### config.mk
export PLATFORM = asap7
export DESIGN_NAME = id_ex_stage
export DESIGN_NICKNAME = d
export VERILOG_FILES = /design/src/rtl/cpu_pkg.sv /design/src/rtl/fwd_mux.sv /design/src/rtl/id_ex_stage.sv
export SDC_FILE = /design/constraint.sdc
export NUM_CORES = 1
export LEC_CHECK = 0
export BUFFER_PORTS_ARGS = -buffer_cell BUFx2_ASAP7_75t_R
export CAP_MARGIN = 20
export CELL_PAD_IN_SITES_DETAIL_PLACEMENT = 0
export CELL_PAD_IN_SITES_GLOBAL_PLACEMENT = 2
export CORE_MARGIN = 1.2
export CORE_UTILIZATION = 37
export CORNER = WC
export DETAILED_ROUTE_END_ITERATION = 16
export PLACE_DENSITY = 0.93
export REMOVE_ABC_BUFFERS = 1
export SYNTH_ARGS = -nofsm -noshare
export SYNTH_HDL_FRONTEND = slang
export SYNTH_SLANG_ARGS = --single-unit
### constraint.sdc
# times in ps, capacitances in fF
create_clock -name clk -period 750 [get_ports clk]
set_input_delay 75 -clock clk [delete_from_list [all_inputs] [get_ports clk]]
set_output_delay 75 -clock clk [all_outputs]
set_load 1 [all_outputs]
### src/rtl/cpu_pkg.sv
// Shared datapath widths, ALU opcodes and the ID/EX control bundle.
package cpu_pkg;

    localparam int XLEN = 32;
    localparam int RAW  = 5;

    localparam logic [3:0] ALU_ADD = 4'b0000;
    localparam logic [3:0] ALU_SUB = 4'b0100;
    localparam logic [3:0] ALU_AND = 4'b0001;
    localparam logic [3:0] ALU_OR  = 4'b0101;
    localparam logic [3:0] ALU_XOR = 4'b0010;
    localparam logic [3:0] ALU_LUI = 4'b0110;
    localparam logic [3:0] ALU_SLL = 4'b0011;
    localparam logic [3:0] ALU_SRL = 4'b0111;
    localparam logic [3:0] ALU_SRA = 4'b1111;

    typedef struct packed {
        logic           valid;
        logic           reg_write;
        logic           mem_read;
        logic           mem_write;
        logic [RAW-1:0] rd;
        logic [3:0]     alu_ctrl;
        logic           use_imm;
    } id_ex_ctrl_t;

    // All-zero bundle: invalid, no side effects, ALU op ADD.
    localparam id_ex_ctrl_t CTRL_BUBBLE = '0;

    function automatic logic is_shift(input logic [3:0] op);
        return (op == ALU_SLL) || (op == ALU_SRL) || (op == ALU_SRA);
    endfunction

endpackage

### src/rtl/fwd_mux.sv
// Per-operand forwarding select: EX/MEM first, then MEM/WB, else register file.
module fwd_mux
    import cpu_pkg::*;
(
    input  logic [RAW-1:0]  rs,
    input  logic [XLEN-1:0] regdata,
    input  logic [RAW-1:0]  exm_rd,
    input  logic            exm_reg_write,
    input  logic [XLEN-1:0] exm_result,
    input  logic [RAW-1:0]  mwb_rd,
    input  logic            mwb_reg_write,
    input  logic [XLEN-1:0] mwb_result,
    output logic [XLEN-1:0] fwd
);

    logic exm_hit;
    logic mwb_hit;

    assign exm_hit = exm_reg_write && (exm_rd != '0) && (exm_rd == rs);
    assign mwb_hit = mwb_reg_write && (mwb_rd != '0) && (mwb_rd == rs);

    always_comb begin
        fwd = regdata;
        if (exm_hit)
            fwd = exm_result;
        else if (mwb_hit)
            fwd = mwb_result;
    end

endmodule

### src/rtl/id_ex_stage.sv
// ID/EX pipeline register with operand forwarding, ALU operand placement
// and load-use bubble insertion.
module id_ex_stage
    import cpu_pkg::*;
(
    input  logic            clk,
    input  logic            rst,
    input  logic            id_valid,
    input  logic [RAW-1:0]  id_rs1,
    input  logic [RAW-1:0]  id_rs2,
    input  logic [RAW-1:0]  id_rd,
    input  logic [XLEN-1:0] id_rs1_data,
    input  logic [XLEN-1:0] id_rs2_data,
    input  logic [XLEN-1:0] id_imm,
    input  logic [3:0]      id_alu_ctrl,
    input  logic            id_use_imm,
    input  logic            id_reg_write,
    input  logic            id_mem_read,
    input  logic            id_mem_write,
    input  logic            stall,
    input  logic            flush,
    input  logic [RAW-1:0]  exm_rd,
    input  logic            exm_reg_write,
    input  logic [XLEN-1:0] exm_result,
    input  logic [RAW-1:0]  mwb_rd,
    input  logic            mwb_reg_write,
    input  logic [XLEN-1:0] mwb_result,
    output logic [XLEN-1:0] alu_a,
    output logic [XLEN-1:0] alu_b,
    output logic [3:0]      alu_ctrl,
    output logic            ex_valid,
    output logic            ex_reg_write,
    output logic            ex_mem_read,
    output logic            ex_mem_write,
    output logic [RAW-1:0]  ex_rd,
    output logic [XLEN-1:0] ex_store_data,
    output logic            load_use_hazard
);

    id_ex_ctrl_t     ctrl_q;
    id_ex_ctrl_t     id_ctrl;
    logic [RAW-1:0]  rs1_q;
    logic [RAW-1:0]  rs2_q;
    logic [XLEN-1:0] rs1_data_q;
    logic [XLEN-1:0] rs2_data_q;
    logic [XLEN-1:0] imm_q;
    logic [XLEN-1:0] fwd_rs1;
    logic [XLEN-1:0] fwd_rs2;

    assign load_use_hazard = ctrl_q.valid && ctrl_q.mem_read && (ctrl_q.rd != '0) &&
                             id_valid && ((id_rs1 == ctrl_q.rd) || (id_rs2 == ctrl_q.rd));

    // Side-effecting control bits only survive for a real instruction.
    always_comb begin
        id_ctrl           = CTRL_BUBBLE;
        id_ctrl.valid     = id_valid;
        id_ctrl.reg_write = id_valid && id_reg_write;
        id_ctrl.mem_read  = id_valid && id_mem_read;
        id_ctrl.mem_write = id_valid && id_mem_write;
        id_ctrl.rd        = id_rd;
        id_ctrl.alu_ctrl  = id_alu_ctrl;
        id_ctrl.use_imm   = id_use_imm;
    end

    // Bubbles still take in the data fields; only control is cleared.
    always_ff @(posedge clk or posedge rst) begin
        if (rst) begin
            ctrl_q     <= CTRL_BUBBLE;
            rs1_q      <= '0;
            rs2_q      <= '0;
            rs1_data_q <= '0;
            rs2_data_q <= '0;
            imm_q      <= '0;
        end else if (flush || !stall) begin
            ctrl_q     <= (flush || load_use_hazard) ? CTRL_BUBBLE : id_ctrl;
            rs1_q      <= id_rs1;
            rs2_q      <= id_rs2;
            rs1_data_q <= id_rs1_data;
            rs2_data_q <= id_rs2_data;
            imm_q      <= id_imm;
        end
    end

    fwd_mux u_fwd_rs1 (
        .rs            (rs1_q),
        .regdata       (rs1_data_q),
        .exm_rd        (exm_rd),
        .exm_reg_write (exm_reg_write),
        .exm_result    (exm_result),
        .mwb_rd        (mwb_rd),
        .mwb_reg_write (mwb_reg_write),
        .mwb_result    (mwb_result),
        .fwd           (fwd_rs1)
    );

    fwd_mux u_fwd_rs2 (
        .rs            (rs2_q),
        .regdata       (rs2_data_q),
        .exm_rd        (exm_rd),
        .exm_reg_write (exm_reg_write),
        .exm_result    (exm_result),
        .mwb_rd        (mwb_rd),
        .mwb_reg_write (mwb_reg_write),
        .mwb_result    (mwb_result),
        .fwd           (fwd_rs2)
    );

    // The ALU shifts b by a[4:0], so shifts swap the usual operand roles.
    always_comb begin
        alu_a = fwd_rs1;
        alu_b = ctrl_q.use_imm ? imm_q : fwd_rs2;
        if (is_shift(ctrl_q.alu_ctrl)) begin
            alu_b = fwd_rs1;
            alu_a = ctrl_q.use_imm ? {{(XLEN-5){1'b0}}, imm_q[4:0]} : fwd_rs2;
        end else if (ctrl_q.alu_ctrl == ALU_LUI) begin
            alu_b = imm_q;
        end
    end

    assign alu_ctrl      = ctrl_q.alu_ctrl;
    assign ex_valid      = ctrl_q.valid;
    assign ex_reg_write  = ctrl_q.reg_write;
    assign ex_mem_read   = ctrl_q.mem_read;
    assign ex_mem_write  = ctrl_q.mem_write;
    assign ex_rd         = ctrl_q.rd;
    assign ex_store_data = fwd_rs2;

endmodule

### asap7_excerpts/config.mk
# Some lines of asap7/config.mk
# A value set with ?= is a default, which the design's own settings replace.
export DONT_USE_CELLS          = *x1p*_ASAP7* *xp*_ASAP7*
export DONT_USE_CELLS          += SDF* ICG*
export IO_PLACER_H             ?= M4
export IO_PLACER_V             ?= M5
export MIN_ROUTING_LAYER       ?= M2
export MIN_CLK_ROUTING_LAYER   ?= M4
export MAX_ROUTING_LAYER       ?= M7
### asap7_excerpts/tech.lef
# Some lines of asap7/lef/asap7_tech_1x_201209.lef
LAYER M1
  TYPE ROUTING ;
  DIRECTION VERTICAL ;
  PITCH 0.036 ;
  WIDTH 0.018 ;
END M1
LAYER M2
  TYPE ROUTING ;
  DIRECTION HORIZONTAL ;
  WIDTH 0.018 ;
  PITCH 0.045 0.036 ;
END M2
LAYER M3
  TYPE ROUTING ;
  DIRECTION VERTICAL ;
  PITCH 0.036 ;
  WIDTH 0.018 ;
END M3
LAYER M4
  TYPE ROUTING ;
  DIRECTION HORIZONTAL ;
  PITCH 0.048 ;
  WIDTH 0.024 ;
END M4
LAYER M5
  TYPE ROUTING ;
  DIRECTION VERTICAL ;
  PITCH 0.048 ;
  WIDTH 0.024 ;
END M5
LAYER M6
  TYPE ROUTING ;
  DIRECTION HORIZONTAL ;
  PITCH 0.064 ;
  WIDTH 0.032 ;
END M6
LAYER M7
  TYPE ROUTING ;
  DIRECTION VERTICAL ;
  PITCH 0.064 ;
  WIDTH 0.032 ;
  TYPE ROUTING ;
  DIRECTION VERTICAL ;
END M7
# Some lines of asap7/lef/asap7sc7p5t_28_R_1x_220121a.lef
SITE asap7sc7p5t
  CLASS CORE ;
  SIZE 0.054 BY 0.270 ;
END asap7sc7p5t
### asap7_excerpts/setRC.tcl
# Some lines of asap7/setRC.tcl
# Resistance in kohm and capacitance in fF, per um of wire. Final timing uses extracted values instead.
set_layer_rc -layer M2 -resistance 4.62311E-02 -capacitance 1.84542E-01
set_layer_rc -layer M3 -resistance 3.63251E-02 -capacitance 1.53955E-01
set_layer_rc -layer M4 -resistance 2.03083E-02 -capacitance 1.89434E-01
set_layer_rc -layer M5 -resistance 1.93005E-02 -capacitance 1.71593E-01
set_layer_rc -layer M6 -resistance 1.18619E-02 -capacitance 1.76146E-01
set_layer_rc -layer M7 -resistance 1.25311E-02 -capacitance 1.47030E-01
set_wire_rc -signal -resistance 3.23151E-02 -capacitance 1.73323E-01
set_wire_rc -clock -resistance 5.13971E-02 -capacitance 1.44549E-01
### asap7_excerpts/cells.lib
/* Excerpt of the cell library that the flow read, with its values unchanged. It holds, for a
   selection of cell families, the type with the most instances after synthesis of the first run.
   Some cells of the worst setup path after layout of the first run are included. Some of that
   path's arcs have their delay table, with only the index points near the path's slews and loads.
   The other tables are samples, cut to their first index points. Units and nominal conditions, the
   same in each file, are given once. Everything else is left out. */
/* asap7/lib/NLDM/asap7sc7p5t_AO_RVT_SS_nldm_211120.lib.gz */
library (asap7sc7p5t_AO_RVT_SS_nldm_211120) {
  delay_model : table_lookup;
  capacitive_load_unit (1,ff);
  leakage_power_unit : "1pW";
  time_unit : "1ps";
  voltage_unit : "1V";
  nom_temperature : 100;
  nom_voltage : 0.63;
  operating_conditions (PVT_0P63V_100C) {
    process : 1;
    temperature : 100;
    voltage : 0.63;
  }
  cell (AO21x1_ASAP7_75t_R) {
    area : 0.08748;
    leakage_power () {
      value : 1595.57;
    }
    pin (Y) {
      direction : output;
      function : "(A1 * A2) + (B)";
      max_capacitance : 46.08;
    }
    pin (A1) {
      direction : input;
      capacitance : 0.514506;
      rise_capacitance : 0.514506;
      fall_capacitance : 0.50706;
    }
    pin (A2) {
      direction : input;
      capacitance : 0.528252;
      rise_capacitance : 0.528014;
      fall_capacitance : 0.528252;
    }
    pin (B) {
      direction : input;
      capacitance : 0.529141;
      rise_capacitance : 0.525341;
      fall_capacitance : 0.529141;
    }
  }
}
/* asap7/lib/NLDM/asap7sc7p5t_INVBUF_RVT_SS_nldm_220122.lib.gz */
library (asap7sc7p5t_INVBUF_RVT_SS_nldm_211120) {
  lu_table_template (delay_template_7x7_x1) {
    variable_1 : input_net_transition;
    variable_2 : total_output_net_capacitance;
  }
  cell (BUFx2_ASAP7_75t_R) {
    area : 0.0729;
    leakage_power () {
      value : 1885.9;
    }
    pin (Y) {
      direction : output;
      function : "A";
      max_capacitance : 92.16;
      timing () {
        related_pin : "A";
        timing_sense : positive_unate;
        timing_type : combinational;
        cell_rise (delay_template_7x7_x1) {
          index_1 ("20, 40");
          index_2 ("1.44, 2.88");
          values ( \
            "29.897, 35.1704", \
            "36.702, 41.9959" \
          );
        }
      }
    }
    pin (A) {
      direction : input;
      capacitance : 0.5065;
      rise_capacitance : 0.5065;
      fall_capacitance : 0.506375;
    }
  }
}
/* asap7/lib/NLDM/asap7sc7p5t_OA_RVT_SS_nldm_211120.lib.gz */
library (asap7sc7p5t_OA_RVT_SS_nldm_211120) {
  lu_table_template (delay_template_7x7_x1) {
    variable_1 : input_net_transition;
    variable_2 : total_output_net_capacitance;
  }
  cell (OA31x2_ASAP7_75t_R) {
    area : 0.2187;
    pin (Y) {
      direction : output;
      function : "(A1 * B1) + (A2 * B1) + (A3 * B1)";
      max_capacitance : 92.16;
      timing () {
        related_pin : "A1";
        timing_sense : positive_unate;
        timing_type : combinational;
        cell_rise (delay_template_7x7_x1) {
          index_1 ("80, 160, 320");
          index_2 ("1.44, 2.88, 5.76");
          values ( \
            "63.6343, 70.0246, 80.8085", \
            "82.6402, 89.4146, 100.492", \
            "110.51, 117.967, 129.418" \
          );
        }
      }
    }
    pin (A1) {
      direction : input;
      capacitance : 0.82115;
      rise_capacitance : 0.811199;
      fall_capacitance : 0.82115;
    }
    pin (A2) {
      direction : input;
      capacitance : 0.825409;
      rise_capacitance : 0.817764;
      fall_capacitance : 0.825409;
    }
    pin (A3) {
      direction : input;
      capacitance : 1.00409;
      rise_capacitance : 1.00409;
      fall_capacitance : 1.00095;
    }
    pin (B1) {
      direction : input;
      capacitance : 0.466158;
      rise_capacitance : 0.466158;
      fall_capacitance : 0.460457;
    }
  }
}
/* asap7/lib/NLDM/asap7sc7p5t_SEQ_RVT_SS_nldm_220123.lib */
library (asap7sc7p5t_SEQ_RVT_SS_nldm_220123) {
  lu_table_template (delay_template_7x7) {
    variable_1 : input_net_transition;
    variable_2 : total_output_net_capacitance;
  }
  power_lut_template (passive_power_template_7x1) {
    variable_1 : input_transition_time;
  }
  cell (DFFASRHQNx1_ASAP7_75t_R) {
    area : 0.37908;
    leakage_power () {
      value : 4004.39;
    }
    pin (QN) {
      direction : output;
      function : "IQN";
      max_capacitance : 46.08;
      timing () {
        related_pin : "CLK";
        timing_sense : non_unate;
        timing_type : rising_edge;
        cell_fall (delay_template_7x7) {
          index_1 ("5, 10, 20");
          index_2 ("2.88, 5.76");
          values ( \
            "103.894, 124.444", \
            "105.75, 126.286", \
            "109.433, 129.978" \
          );
        }
      }
    }
    pin (CLK) {
      direction : input;
      capacitance : 0.433982;
      rise_capacitance : 0.433982;
      fall_capacitance : 0.433396;
      internal_power () {
        when : "(!D * !RESETN * !SETN * !QN)";
        rise_power (passive_power_template_7x1) {
          index_1 ("5, 10");
          values ( \
            "0.212268, 0.210696" \
          );
        }
      }
    }
    pin (D) {
      direction : input;
      capacitance : 0.527811;
      rise_capacitance : 0.527811;
      fall_capacitance : 0.521693;
    }
    pin (RESETN) {
      direction : input;
      capacitance : 0.704025;
      rise_capacitance : 0.704025;
      fall_capacitance : 0.701066;
    }
    pin (SETN) {
      direction : input;
      capacitance : 1.02641;
      rise_capacitance : 1.02641;
      fall_capacitance : 1.0259;
    }
    ff (IQN,IQNN) {
      clear : "!SETN";
      clocked_on : "CLK";
      next_state : "!D";
      preset : "!RESETN";
    }
  }
}
/* asap7/lib/NLDM/asap7sc7p5t_SIMPLE_RVT_SS_nldm_211120.lib.gz */
library (asap7sc7p5t_SIMPLE_RVT_SS_nldm_211120) {
  lu_table_template (delay_template_7x7_x1) {
    variable_1 : input_net_transition;
    variable_2 : total_output_net_capacitance;
  }
  cell (AND5x1_ASAP7_75t_R) {
    area : 0.11664;
    pin (Y) {
      direction : output;
      function : "(A * B * C * D * E)";
      max_capacitance : 368.64;
      timing () {
        related_pin : "E";
        timing_sense : positive_unate;
        timing_type : combinational;
        cell_rise (delay_template_7x7_x1) {
          index_1 ("10, 20");
          index_2 ("5.76, 11.52, 23.04");
          values ( \
            "92.8957, 130.662, 204.585", \
            "94.8604, 132.645, 206.566" \
          );
        }
      }
    }
    pin (A) {
      direction : input;
      capacitance : 0.481024;
      rise_capacitance : 0.479277;
      fall_capacitance : 0.481024;
    }
    pin (B) {
      direction : input;
      capacitance : 0.433086;
      rise_capacitance : 0.433086;
      fall_capacitance : 0.423627;
    }
    pin (C) {
      direction : input;
      capacitance : 0.431762;
      rise_capacitance : 0.431762;
      fall_capacitance : 0.420615;
    }
    pin (D) {
      direction : input;
      capacitance : 0.431474;
      rise_capacitance : 0.431474;
      fall_capacitance : 0.420947;
    }
    pin (E) {
      direction : input;
      capacitance : 0.469494;
      rise_capacitance : 0.469494;
      fall_capacitance : 0.456673;
    }
  }
}
Yosys cells after proc, flatten, opt, wreduce, memory -nomap -nowiden. Index checks and enable logic that the tools add are counted.

Bits in registers: 120. Input port bits: 200. Logic and storage cells: 54.

Equal/unequal tests: 10. Muxes and demuxes: 10. Reductions and logical operators: 22.

Operators by type and width (number): 2-to-1 mux 32 bit (9); == test 5 bit (6); nonzero test 5 bit (3); 2-to-1 mux 14 bit (1); logical AND 1 bit (13); == test 4 x 3 -> 1 bit (second input constant) (2); logical OR 1 bit (5); == test 4 x 2 -> 1 bit (second input constant) (1); == test 4 bit (second input constant) (1); zero test 1 bit (1).

Logic depth before layout (Yosys ltp). Gate-level depths: netlist of the first run.

Depth after elaboration: 8. Mapped depth: 9.

Hierarchy. From an unflattened synthesis of the first run, not the netlist that was laid out.

Cells, all modules: 1153. Area, all modules: 145.261 µm².

Modules (own cells, without submodules): id_ex_stage (instances 1, cells an instance 795, area each 101.054 µm²); fwd_mux (instances 2, cells an instance 179, area each 22.103 µm²).

Least setup slack after synthesis of the first run. No wires, ideal clock.

Path kind: register -> output. Start: reg rs2_q[4]. End: out alu_b[30]. Arrival time: 460.2 ps. Required time: 675.0 ps. Slack: 214.8 ps. Cell stages (with the launch flop): 9. Buffers on the path: 3. Cell sequence: DFFASRHQNx1 -> XOR2x2 -> AND5x1 -> BUFx6f -> BUFx4f -> BUFx4f -> AO21x1 -> AO31x2 -> AOI22x1.

Cells in the longest elaborated chain, start to end: 7. Elaborated cells between the ends (all ways): 9. Those cells by class: 2 x eq/ne; 5 x mux; 2 x reduce/logical.

RTL lines: from (decl) (line id_ex_stage.sv:43) `logic [RAW-1:0] rs2_q;`; from (signal assigned) (line id_ex_stage.sv:77) `rs2_q <= id_rs2;`; == test 5 bit (line fwd_mux.sv:20) `assign mwb_hit = mwb_reg_write && (mwb_rd != '0) && (mwb_rd == rs);`; logical AND 1 bit (line fwd_mux.sv:20); 2-to-1 mux 32 bit (line fwd_mux.sv:26) `else if (mwb_hit)`; 2-to-1 mux 32 bit (*) (line fwd_mux.sv:24) `if (exm_hit)`; 2-to-1 mux 32 bit (*) (line id_ex_stage.sv:111) `alu_b = ctrl_q.use_imm ? imm_q : fwd_rs2;`; 2-to-1 mux 32 bit (*) (line id_ex_stage.sv:115) `end else if (ctrl_q.alu_ctrl == ALU_LUI) begin`; 2-to-1 mux 32 bit (*) (line id_ex_stage.sv:112) `if (is_shift(ctrl_q.alu_ctrl)) begin`; to (decl) (line id_ex_stage.sv:29) `output logic [XLEN-1:0] alu_b,`.

Every way passes the cells marked *; elsewhere a longest branch is shown, timed or not.

Final worst setup path of the first run.
Start: reg rs2_q[0]. End: out alu_a[26].

Cells in the longest elaborated chain, start to end: 6. Elaborated cells between the ends (all ways): 8. Those cells by class: 2 x eq/ne; 4 x mux; 2 x reduce/logical.

RTL lines: == test 5 bit (line fwd_mux.sv:20); logical AND 1 bit (line fwd_mux.sv:20); 2-to-1 mux 32 bit (line fwd_mux.sv:26); 2-to-1 mux 32 bit (*) (line fwd_mux.sv:24); 2-to-1 mux 32 bit (*) (line id_ex_stage.sv:114) `alu_a = ctrl_q.use_imm ? {{(XLEN-5){1'b0}}, imm_q[4:0]} : fwd_rs2;`; 2-to-1 mux 32 bit (*) (line id_ex_stage.sv:112); to (decl) (line id_ex_stage.sv:28) `output logic [XLEN-1:0] alu_a,`.

Marks and branches as above.

The excerpt's cells in the synthesized netlist of the first run.
Cells by type: AO21x1 (number 171, area 14.959 µm²); DFFASRHQNx1 (number 120, area 45.490 µm²); BUFx2 (number 119, area 8.675 µm²); AND5x1 (number 31, area 3.616 µm²); OA31x2 (number 27, area 5.905 µm²); types not in the excerpt (30) (number 736, area 91.315 µm²); all cells (number 1204, area 169.959 µm²).

Worst setup path after layout of the first run, arc by arc. Extracted parasitics: loads include the wires, and delays are computed at the effective capacitance, not at the whole load.

Path kind: register -> output. Launch clock arrival: 118.9 ps.

Arcs: DFFASRHQNx1 (timing arc CLK -> QN, edges rise -> fall, wire delay to the input 0.0 ps, slew at the input 19.1 ps, output load 4.69 fF, arc delay 121.9 ps); XOR2x2 (timing arc A -> Y, edges fall -> rise, wire delay to the input 0.2 ps, slew at the input 80.9 ps, output load 0.53 fF, arc delay 64.0 ps); AND5x1 (timing arc E -> Y, edges rise -> rise, wire delay to the input 0.0 ps, slew at the input 15.2 ps, output load 3.21 fF, arc delay 77.1 ps); AND2x4 (timing arc B -> Y, edges rise -> rise, wire delay to the input 0.3 ps, slew at the input 59.9 ps, output load 39.79 fF, arc delay 98.8 ps); OA31x2 (timing arc A1 -> Y, edges rise -> rise, wire delay to the input 12.7 ps, slew at the input 163.6 ps, output load 1.15 fF, arc delay 81.9 ps); AO32x1 (timing arc B2 -> Y, edges rise -> rise, wire delay to the input 0.1 ps, slew at the input 23.1 ps, output load 1.39 fF, arc delay 42.9 ps); BUFx2 (timing arc A -> Y, edges rise -> rise, wire delay to the input 0.2 ps, slew at the input 36.1 ps, output load 1.31 fF, arc delay 34.9 ps).

Arrival time: 654.0 ps. Required time: 675.0 ps. Slack: 21.0 ps.

==> flow_metrics.py, run 1 <==
metrics = {
    "outcome": {
        "status": "complete, no violations",
    },
    "sta": {
        "worst_pin_slew_ps": 258,
        "slew_viol_final": 0,
        "relSlewSlack_pct": 19.5,
        "worst_clock_skew_ps": 10.5,
        "post-route-period-util_pct": 97.2,
        "final-setup-viol-count": 0,
        "fmax_mhz": 1370,
        "period_needed_ps": 729,
        "rsz0062_at_grt": "false",
        "finalHoldViolCount": 0,
    },
    "global_routing": {
        "overflow": 0,
        "grt_util_all_layers_pct": 11.5,
        "grt_pass1_vias": 13505,
        "grt_max_degree": 69,
        "grt_pass1_wl_um": 7930,
    },
    "route": {
        "drt_iter0_markers": 257,
        "avgViaCountPerCell": 8.00,
        "post_drt_wl_per_cell_um": 3.03,
        "top_layer_used": "M5",
        "drtPass1Iterations": 4,
        "wl_m2_um": 1970,
        "wl_m4_um": 730,
        "drcViolationCount": 0,
        "wl_m3_um": 2530,
        "vias": 14569,
        "ant_nets": 0,
        "routed_wirelength_um": 5520,
    },
    "critical_path": {
        "required_ps": 675,
        "slowest_delay_ps": 122,
        "critPathLaunchType": "flip-flop",
        "r2r_slack_ps": 292,
        "path_cells": "XOR2x2 -> AND5x1 -> AND2x4 -> OA31x2 -> AO32x1 -> BUFx2",
        "cp_top_family": "simple AND/OR/NAND/NOR gates",
        "crit_slowest_cell": "DFFASRHQNx1",
        "cp_num_buf_inv": 1,
        "crit_path_max_fanout": 32,
        "criticalPathCategory": "flip-flop to output port",
        "r2r-start": "ex_rd[2]$_DFFE_PP0P_",
        "worstPathArrival_ps": 654,
        "reg2regPathDepth": 6,
        "r2r_end": "ex_mem_read$_DFFE_PP0P_",
        "cp-end-kind": "output port",
    },
    "placement": {
        "gp_congestion": 0.555,
        "place_area_um2": 192,
        "port_buffers": 309,
        "hpwl_um": 3740,
    },
    "synth": {
        "synthCells": 1204,
        "synthArstFlopShare_pct": 100,
        "yosysSeqAreaShare_pct": 26.8,
        "synth.avg_cell_area_um2": 0.141,
        "ys.flop_type": "DFFASRHQNx1",
        "yosys_warnings": 1,
        "synth-seq-cells": 120,
        "netlist_area_um2": 170,
        "synth.distinct_cells": 35,
    },
    "final_layout": {
        "final_core_util_pct": 46.5,
        "final_common_cell": "BUFx2",
        "syn2layout_area_growth_pct": 23.2,
        "drive_gt1_share_pct": 45.6,
        "final_nets": 1852,
        "postLayoutCellArea_um2": 209,
        "diodes": 0,
        "final_cell_mix": "BUFx2 (456), AO21x1 (169), DFFASRHQNx1 (120), TIEHIx1 (120), NOR2x1 (107)",
    },
    "clock_tree": {
        "cts_tree": "done",
        "cts.sinks": 120,
        "clk_transition_reported_paths_ps": 19,
        "htreeDepth": 4,
        "cts_made_buffers": 17,
        "clockBufferDepth": 2,
        "insertion_delay_ps": 122,
        "clock-root-buffer": "BUFx8",
    },
    "floorplan": {
        "start_util_pct": 37.7,
        "io-pin-count": 310,
        "rows": 78,
        "core_um2": 450,
        "die_area_um2": 568,
        "die_w_um": 23.8,
        "die_h_um": 23.8,
    },
    "flow_run": {
        "drv_cap": 0,
    },
    "worst_hold_path": {
        "whs_endpoint": "rs1_data_q[16]$_DFFE_PP0P_",
        "hp-class": "input port to flip-flop",
        "hold_start": "id_rs1_data[16]",
        "hold_depth": 3,
    },
    "pwr": {
        "vdd_ir_drop_max_mv": 2.19,
        "power_uw": 559,
        "power_density_nw_per_um2": 2670,
        "power.leakage_uw": 2.10,
    },
}
-- Yosys cell counts (2+ instances only) --
master / instances / area, um^2
INVx1: 49 / 2.14
BUFx3: 39 / 3.41
AND5x1: 31 / 3.62
OR3x1: 27 / 2.36
XOR2x2: 20 / 3.21
OA31x2: 27 / 5.90
DFFASRHQNx1: 120 / 45.5
NAND3x1: 63 / 10.1
XNOR2x1: 5 / 0.875
OR5x1: 5 / 0.583
AO32x1: 41 / 4.78
AO21x1: 171 / 15.0
AOI21x1: 35 / 4.08
BUFx4f: 5 / 0.583
AND3x1: 38 / 3.32
AND2x2: 33 / 2.89
BUFx2: 119 / 8.68
OA21x2: 39 / 3.98
BUFx6f: 9 / 1.31
AOI22x1: 37 / 5.39
NAND2x1: 57 / 4.99
BUFx12f: 2 / 0.525
XNOR2x2: 10 / 1.60
NOR2x1: 107 / 9.36
AO31x2: 105 / 24.5
-- through the flow --
| step | std cells | hold slack, ps | setup WS (ps) | setup TNS, ps |
|---|---|---|---|---|
| 5_1_grt | 1821 | 0.0477 | 1.64 | 0 |
| 6_report | 1821 | 7.31 | 21.0 | 0 |
| 3_5_place_dp | 1658 | 100 | 132 | 0 |
| 3_3_place_gp | 1658 | 99.8 | 136 | 0 |
| 2_1_floorplan | 1148 | 84.0 | -695 | -87027 |
| 4_1_cts | 1814 | 2.31 | 4.84 | 0 |
-- worst register-to-register path, stage by stage, from the launching register on --
cell         delay (ps)
DFFASRHQNx1         111
XNOR2x2              67
OR5x1                79
AOI21x1              29
NOR3x1               68
AO32x1               68
BUFx2                30
-- timing repair --
item	CTS	global route
pin swaps	0	0
gates resized for setup	1	8
hold buffers	124	7
setup endpoints to repair	1	33
setup buffers	0	0
endpoints found under the hold margin	129	7
cloned	0	0
-- cells by family after synthesis --
| logic type | count (synthesis) | synth area share [%] |
|---|---|---|
| compound gates | 457 | 37.6 |
| xor+xnor | 35 | 3.35 |
| other cells | 1 | 0.0257 |
| buf+inv | 224 | 9.86 |
| flops | 120 | 26.8 |
| simple gates | 367 | 22.5 |
-- cell type report --
class                      instances  area [um^2]
sequential                       120         45.5
tie                              120         5.25
clock buffer                      20         5.89
tap                              156         4.55
clock inverter                    12         1.91
multi-input combinational        859          108
inverter                          49         2.19
timing repair buffer             485         36.4
fill                            2253          241
-- worst max-delay path by stage --
stage | startpoint | depth (start not counted) | slack (ps) | end
3_3_place_gp | rs1_q[2]$_DFFE_PP0P_ | 7 | 136 | alu_a[17]
3_5_place_dp | rs1_q[2]$_DFFE_PP0P_ | 7 | 132 | alu_a[17]
4_1_cts | rs2_q[0]$_DFFE_PP0P_ | 7 | 5 | alu_b[11]
2_1_floorplan | flush | 4 | -695 | imm_q[0]$_DFFE_PP0P_
5_1_grt | rs2_q[0]$_DFFE_PP0P_ | 6 | 2 | alu_a[26]
6_report | rs2_q[0]$_DFFE_PP0P_ | 6 | 21 | alu_a[26]
-- sequential cells by signal (all words and copies together), names as in the netlist --
signal,flops
ctrl_q,1
ex_mem_write,1
imm_q,32
rs2_q,5
rs2_data_q,32
ex_reg_write,1
ex_valid,1
rs1_q,5
ex_rd,5
alu_ctrl,4
ex_mem_read,1
rs1_data_q,32
-- where the power goes --
part           internal, uW  switching, uW
Clock                   141           86.6
Combinational          92.9           94.9
Sequential              130           11.8
-- per-layer routing --
metal	global-route usage (%)	vias up
M6	0	0
M1	-	5120
M4	4.58	211
M5	4.04	0
M3	22.1	1200
M7	0	-
M2	25.8	8038
Power figures use the tool's default switching activity.
==> inputs of run 2 (changes only) <==
CORE_ASPECT_RATIO = 1.4   (was default)
CORE_MARGIN = default   (was 1.2)
clock period = 780 ps   (was 750 ps; I/O delays follow)
==> run 2 against run 1 <==
  * Combinational power down 5%
  * Register-to-register slack better by 36 ps
  * Setup slack better by 8.3 ps
  * Largest power group unchanged
  * Power down 5.3%
  * Cell count up 1.4%
  * Largest cell class unchanged
  * Critical endpoint is now alu_a[29]
==> flow_metrics.py, run 2 (synthesis results as in run 1) <==
metrics = {
    "pwr": {
        "power_density_nw_per_um2": 2520,
        "clockPowerShare_pct": 40.2,
        "switching_power_uw": 188,
        "power.leakage_uw": 2.08,
        "comb_power_share_pct": 34.1,
        "vdd_ir_drop_max_mv": 1.57,
        "power_uw": 530,
        "swShare_pct": 35.5,
        "power.internal_uw": 339,
        "p_seq_share_pct": 25.8,
    },
    "route": {
        "drt_iter0_markers": 271,
        "post_drt_wl_per_cell_um": 2.83,
        "avgViaCountPerCell": 7.61,
        "wl_m4_um": 534,
        "wl_m2_um": 1860,
        "routed_wirelength_um": 5220,
        "drcViolationCount": 0,
        "top_layer_used": "M5",
        "wl_m3_um": 2630,
        "vias": 14039,
        "ant_nets": 0,
        "drtPass1Iterations": 6,
    },
    "floorplan": {
        "io-pin-count": 310,
        "die_w_um": 20.1,
        "core_um2": 453,
        "die_h_um": 27.4,
        "start_util_pct": 37.5,
        "rows": 93,
        "die_area_um2": 550,
    },
    "final_layout": {
        "syn2layout_area_growth_pct": 23.7,
        "final_common_cell": "BUFx2",
        "biggestRegsByFlops": "imm_q: 32 flops, rs1_data_q: 32 flops, rs2_data_q: 32 flops",
        "register_area_um2": 45.5,
        "final_cell_mix": "BUFx2 (458), AO21x1 (169), DFFASRHQNx1 (120), TIEHIx1 (120), NOR2x1 (107)",
        "multi_input_comb_area_um2": 108,
        "fillers": 2232,
        "drive_gt1_share_pct": 45.4,
        "final_nets": 1847,
        "diodes": 0,
    },
    "critical_path": {
        "required_ps": 702,
        "reg2regPathDepth": 6,
        "cp-end-kind": "output port",
        "critPathLaunchType": "flip-flop",
        "worstPathArrival_ps": 673,
        "criticalPathCategory": "flip-flop to output port",
        "crit_path_max_fanout": 19,
    },
    "placement": {
        "preCtsSetupSlack_ps": 151,
        "gp_congestion": 0.582,
        "port_buffers": 309,
        "hpwl_um": 3730,
    },
    "sta": {
        "slew_viol_final": 0,
        "fmax_mhz": 1330,
        "final-setup-viol-count": 0,
        "worst_clock_skew_ps": 8.12,
        "worst_pin_slew_ps": 247,
        "period_needed_ps": 751,
        "setup_slack_ps": 29.3,
        "relSlewSlack_pct": 22.7,
        "finalHoldViolCount": 0,
        "post-route-period-util_pct": 96.2,
        "rsz0062_at_grt": "false",
    },
    "clock_tree": {
        "cts_tree": "done",
        "clockBufferDepth": 2,
        "insertion_delay_ps": 116,
        "htreeDepth": 4,
        "clk_transition_reported_paths_ps": 20,
        "cts_resized": 0,
        "cts_made_buffers": 17,
        "clock-root-buffer": "BUFx8",
        "cts.sinks": 120,
    },
    "flow_run": {
        "drv_cap": 0,
    },
    "global_routing": {
        "grt_pass1_wl_um": 7730,
        "grt_pass1_vias": 13400,
        "overflow": 0,
        "grt_max_degree": 65,
        "grt_util_all_layers_pct": 11.4,
    },
    "worst_hold_path": {
        "hp-class": "input port to asynchronous set/reset pin",
    },
    "outcome": {
        "status": "complete, no violations",
    },
}
## run 2: cell types whose count changed in the layout (fill, tap and decap cells not counted), sizes merged
cell	change
BUF	-8
CKINVDC	+3
## run 2: timing repair
action | 4_1_cts | 5_1_grt
hold endpoints to repair | 126 | 0
hold buffers | 124 | 0
setup buffers | 0 | 0
## run 2: per-layer routing
| layer | GRT usage, % | vias to the layer above |
|---|---|---|
| M7 | 0 | - |
| M6 | 0 | 0 |
| M5 | 3.23 | 0 |
| M4 | 3.65 | 185 |
| M3 | 24.5 | 1022 |
| M2 | 24.1 | 7725 |
| M1 | - | 5107 |
## run 2: path summary, 6_finish.rpt
| path | start | endpoint | slack, ps |
|---|---|---|---|
| worst max-delay path | rs1_q[2]$_DFFE_PP0P_ | alu_a[29] | 29 |
| max in group asynchronous | rst | imm_q[0]$_DFFE_PP0P_ | 550 |
| worst max register to register | ex_rd[2]$_DFFE_PP0P_ | ex_reg_write$_DFFE_PP0P_ | 328 |
| worst min register to register | imm_q[21]$_DFFE_PP0P_ | imm_q[21]$_DFFE_PP0P_ | 112 |
| min in group clk | id_rd[2] | ex_rd[2]$_DFFE_PP0P_ | 18 |
| worst min-delay path | rst | rs1_data_q[4]$_DFFE_PP0P_ | 15 |
## run 2: final cells by class
cell class / instances / area share [%]
Clock inverter: 15 / 1.39
Tap cell: 186 / 2.58
Inverter: 49 / 1.04
Clock buffer: 17 / 2.52
Tie cell: 120 / 2.50
Sequential cell: 120 / 21.6
Timing Repair Buffer: 480 / 17.1
Multi-Input combinational cell: 859 / 51.2
## run 2: per-stage QoR
step	utilization, %	setup TNS (ps)	hold slack [ps]	instance area (um^2)	std cells
final	46.4	0	14.6	210	1846
after global routing	46.4	0	11.6	210	1846
after CTS	46.4	0	10.0	210	1846
after detailed placement	42.6	0	101	193	1690
after global placement	42.6	0	100	193	1690
after floorplan	-	-81573	87.0	161	1148
## run 2: critical path, cell delays in order (launching register included)
cell         delay, ps
DFFASRHQNx1        110
XOR2x2              63
AND5x2              71
AND2x2             112
BUFx3               83
NAND2x1             20
AO32x1              49
BUFx2               33
## run 2: power groups by stage
stage | registers, uW | logic (uW) | clock network, uW
floorplan | 137 | 126 | 0
global placement | 138 | 171 | 0
detailed placement | 138 | 172 | 0
CTS | 136 | 181 | 215
global route | 137 | 189 | 221
finish | 136 | 180 | 213
==> inputs of run 3 (changes only) <==
clock period = 850 ps   (was 780 ps; I/O delays follow)
==> run 3 against run 2 <==
  * Non-clock buffer count fell by 20
  * Power fell by 8.5%
  * Clock power fell by 9%
  * Die area did not move
  * Setup slack improved by 38 ps
  * Highest routed layer unchanged
  * Global-route usage fell by 0.24 points
  * Largest power group unchanged
  * Combinational power fell by 8%
==> flow_metrics.py, run 3 (synthesis results as in run 1) <==
metrics = {
    "critical_path": {
        "cp_top_family": "simple AND/OR/NAND/NOR gates",
        "slowest_delay_ps": 138,
        "criticalPathCategory": "flip-flop to output port",
        "crit_path_max_fanout": 15,
        "cp-end-kind": "output port",
        "required_ps": 765,
        "worstPathArrival_ps": 698,
        "critPathLaunchType": "flip-flop",
        "cp_num_buf_inv": 2,
        "path_cells": "XNOR2x1 -> OR5x1 -> BUFx3 -> OR3x1 -> OA31x2 -> AO32x1 -> BUFx2",
        "crit_slowest_cell": "OR5x1",
    },
    "clock_tree": {
        "cts_made_buffers": 17,
        "hold_buffers": 106,
        "clk_transition_reported_paths_ps": 21,
        "insertion_delay_ps": 117,
        "htreeDepth": 4,
        "postCtsSetupRepairBufs": 0,
        "cts.sinks": 120,
        "clockBufferDepth": 2,
        "cts_resized": 0,
        "clock-root-buffer": "BUFx8",
        "cts_tree": "done",
    },
    "global_routing": {
        "grt_pass1_wl_um": 7560,
        "grt_max_degree": 76,
        "grt_util_all_layers_pct": 11.2,
        "overflow": 0,
        "grt_pass1_vias": 13184,
    },
    "final_layout": {
        "biggestRegsByFlops": "imm_q: 32 flops, rs1_data_q: 32 flops, rs2_data_q: 32 flops",
        "postLayoutCellArea_um2": 209,
        "drive_gt1_share_pct": 44.8,
        "final_common_cell": "BUFx2",
        "stdcell_count": 1826,
        "final_cell_mix": "BUFx2 (440), AO21x1 (169), DFFASRHQNx1 (120), TIEHIx1 (120), NOR2x1 (107)",
        "diodes": 0,
        "final_nets": 1827,
        "syn2layout_area_growth_pct": 23.0,
    },
    "outcome": {
        "status": "complete, no violations",
    },
    "sta": {
        "final-setup-viol-count": 0,
        "slew_viol_final": 0,
        "relSlewSlack_pct": 20.4,
        "post-route-period-util_pct": 92.1,
        "worst_pin_slew_ps": 255,
        "period_needed_ps": 783,
        "rsz0062_at_grt": "false",
        "worst_clock_skew_ps": 8.59,
        "finalHoldViolCount": 0,
        "fmax_mhz": 1280,
        "tns_ps": 0,
        "holdWs_ps": 7.48,
    },
    "floorplan": {
        "core_um2": 453,
        "die_w_um": 20.1,
        "start_util_pct": 37.5,
        "die_h_um": 27.4,
        "die_area_um2": 550,
        "io-pin-count": 310,
        "rows": 93,
    },
    "route": {
        "drt_iter0_markers": 288,
        "wl_m3_um": 2630,
        "wl_m4_um": 523,
        "drcViolationCount": 0,
        "drtPass1Iterations": 4,
        "vias": 14050,
        "post_drt_wl_per_cell_um": 2.82,
        "routed_wirelength_um": 5150,
        "avgViaCountPerCell": 7.69,
        "wl_m2_um": 1820,
        "ant_nets": 0,
        "top_layer_used": "M5",
    },
    "pwr": {
        "power_density_nw_per_um2": 2320,
        "power_uw": 484,
        "power.leakage_uw": 2.05,
        "vdd_ir_drop_max_mv": 1.34,
    },
    "worst_hold_path": {
        "hp-class": "input port to flip-flop",
    },
    "placement": {
        "placed_cells": 1677,
        "place_area_um2": 192,
        "hpwl_um": 3580,
        "gp_congestion": 0.550,
        "port_buffers": 309,
    },
    "flow_run": {
        "drv_cap": 0,
    },
}
run 3: changes by cell type in the layout (fill, tap and decap cells not counted), sizes merged:
cell	before	now
BUF	497	477
INV	58	57
CKINVDC	6	7
run 3: metrics by stage:
stage / utilization, % / setup WS (ps)
5_1_grt: 46.1 / 46.0
2_1_floorplan: - / -605
3_5_place_dp: 42.4 / 190
4_1_cts: 46.0 / 64.2
3_3_place_gp: 42.4 / 194
6_report: 46.1 / 67.3
run 3: area by class of cell:
type	instances	area, um^2
Sequential cell	120	45.5
Inverter	49	2.19
Clock inverter	15	3.11
Tap cell	186	5.42
Clock buffer	17	5.31
Multi-Input combinational cell	859	108
Fill cell	2280	244
Tie cell	120	5.25
Timing Repair Buffer	460	34.5
run 3: layer usage:
| layer | GRT usage [%] | vias up |
|---|---|---|
| M7 | 0 | - |
| M6 | 0 | 0 |
| M5 | 2.85 | 0 |
| M4 | 3.92 | 178 |
| M3 | 24.2 | 1014 |
| M2 | 23.3 | 7792 |
| M1 | - | 5066 |
run 3: final timing paths:
check	start	endpoint	slack, ps	cells past startpoint
setup / recovery	rs2_q[2]$_DFFE_PP0P_	alu_a[5]	67	7
max in group asynchronous	rst	rs2_data_q[12]$_DFFE_PP0P_	612	4
hold / removal	id_valid	ex_valid$_DFFE_PP0P_	7	2
min in group asynchronous	rst	rs2_data_q[4]$_DFFE_PP0P_	30	3
setup reg to reg	ex_rd[3]$_DFFE_PP0P_	alu_ctrl[3]$_DFFE_PP0P_	416	5
hold reg to reg	ex_reg_write$_DFFE_PP0P_	ex_reg_write$_DFFE_PP0P_	104	2
run 3: report_power, final:
part | leakage [uW] | internal (uW) | switching, uW
clock network | 0.144 | 115 | 78.9
logic | 1.62 | 81.1 | 82.1
registers | 0.286 | 115 | 10.6
total | 2.05 | 311 | 172
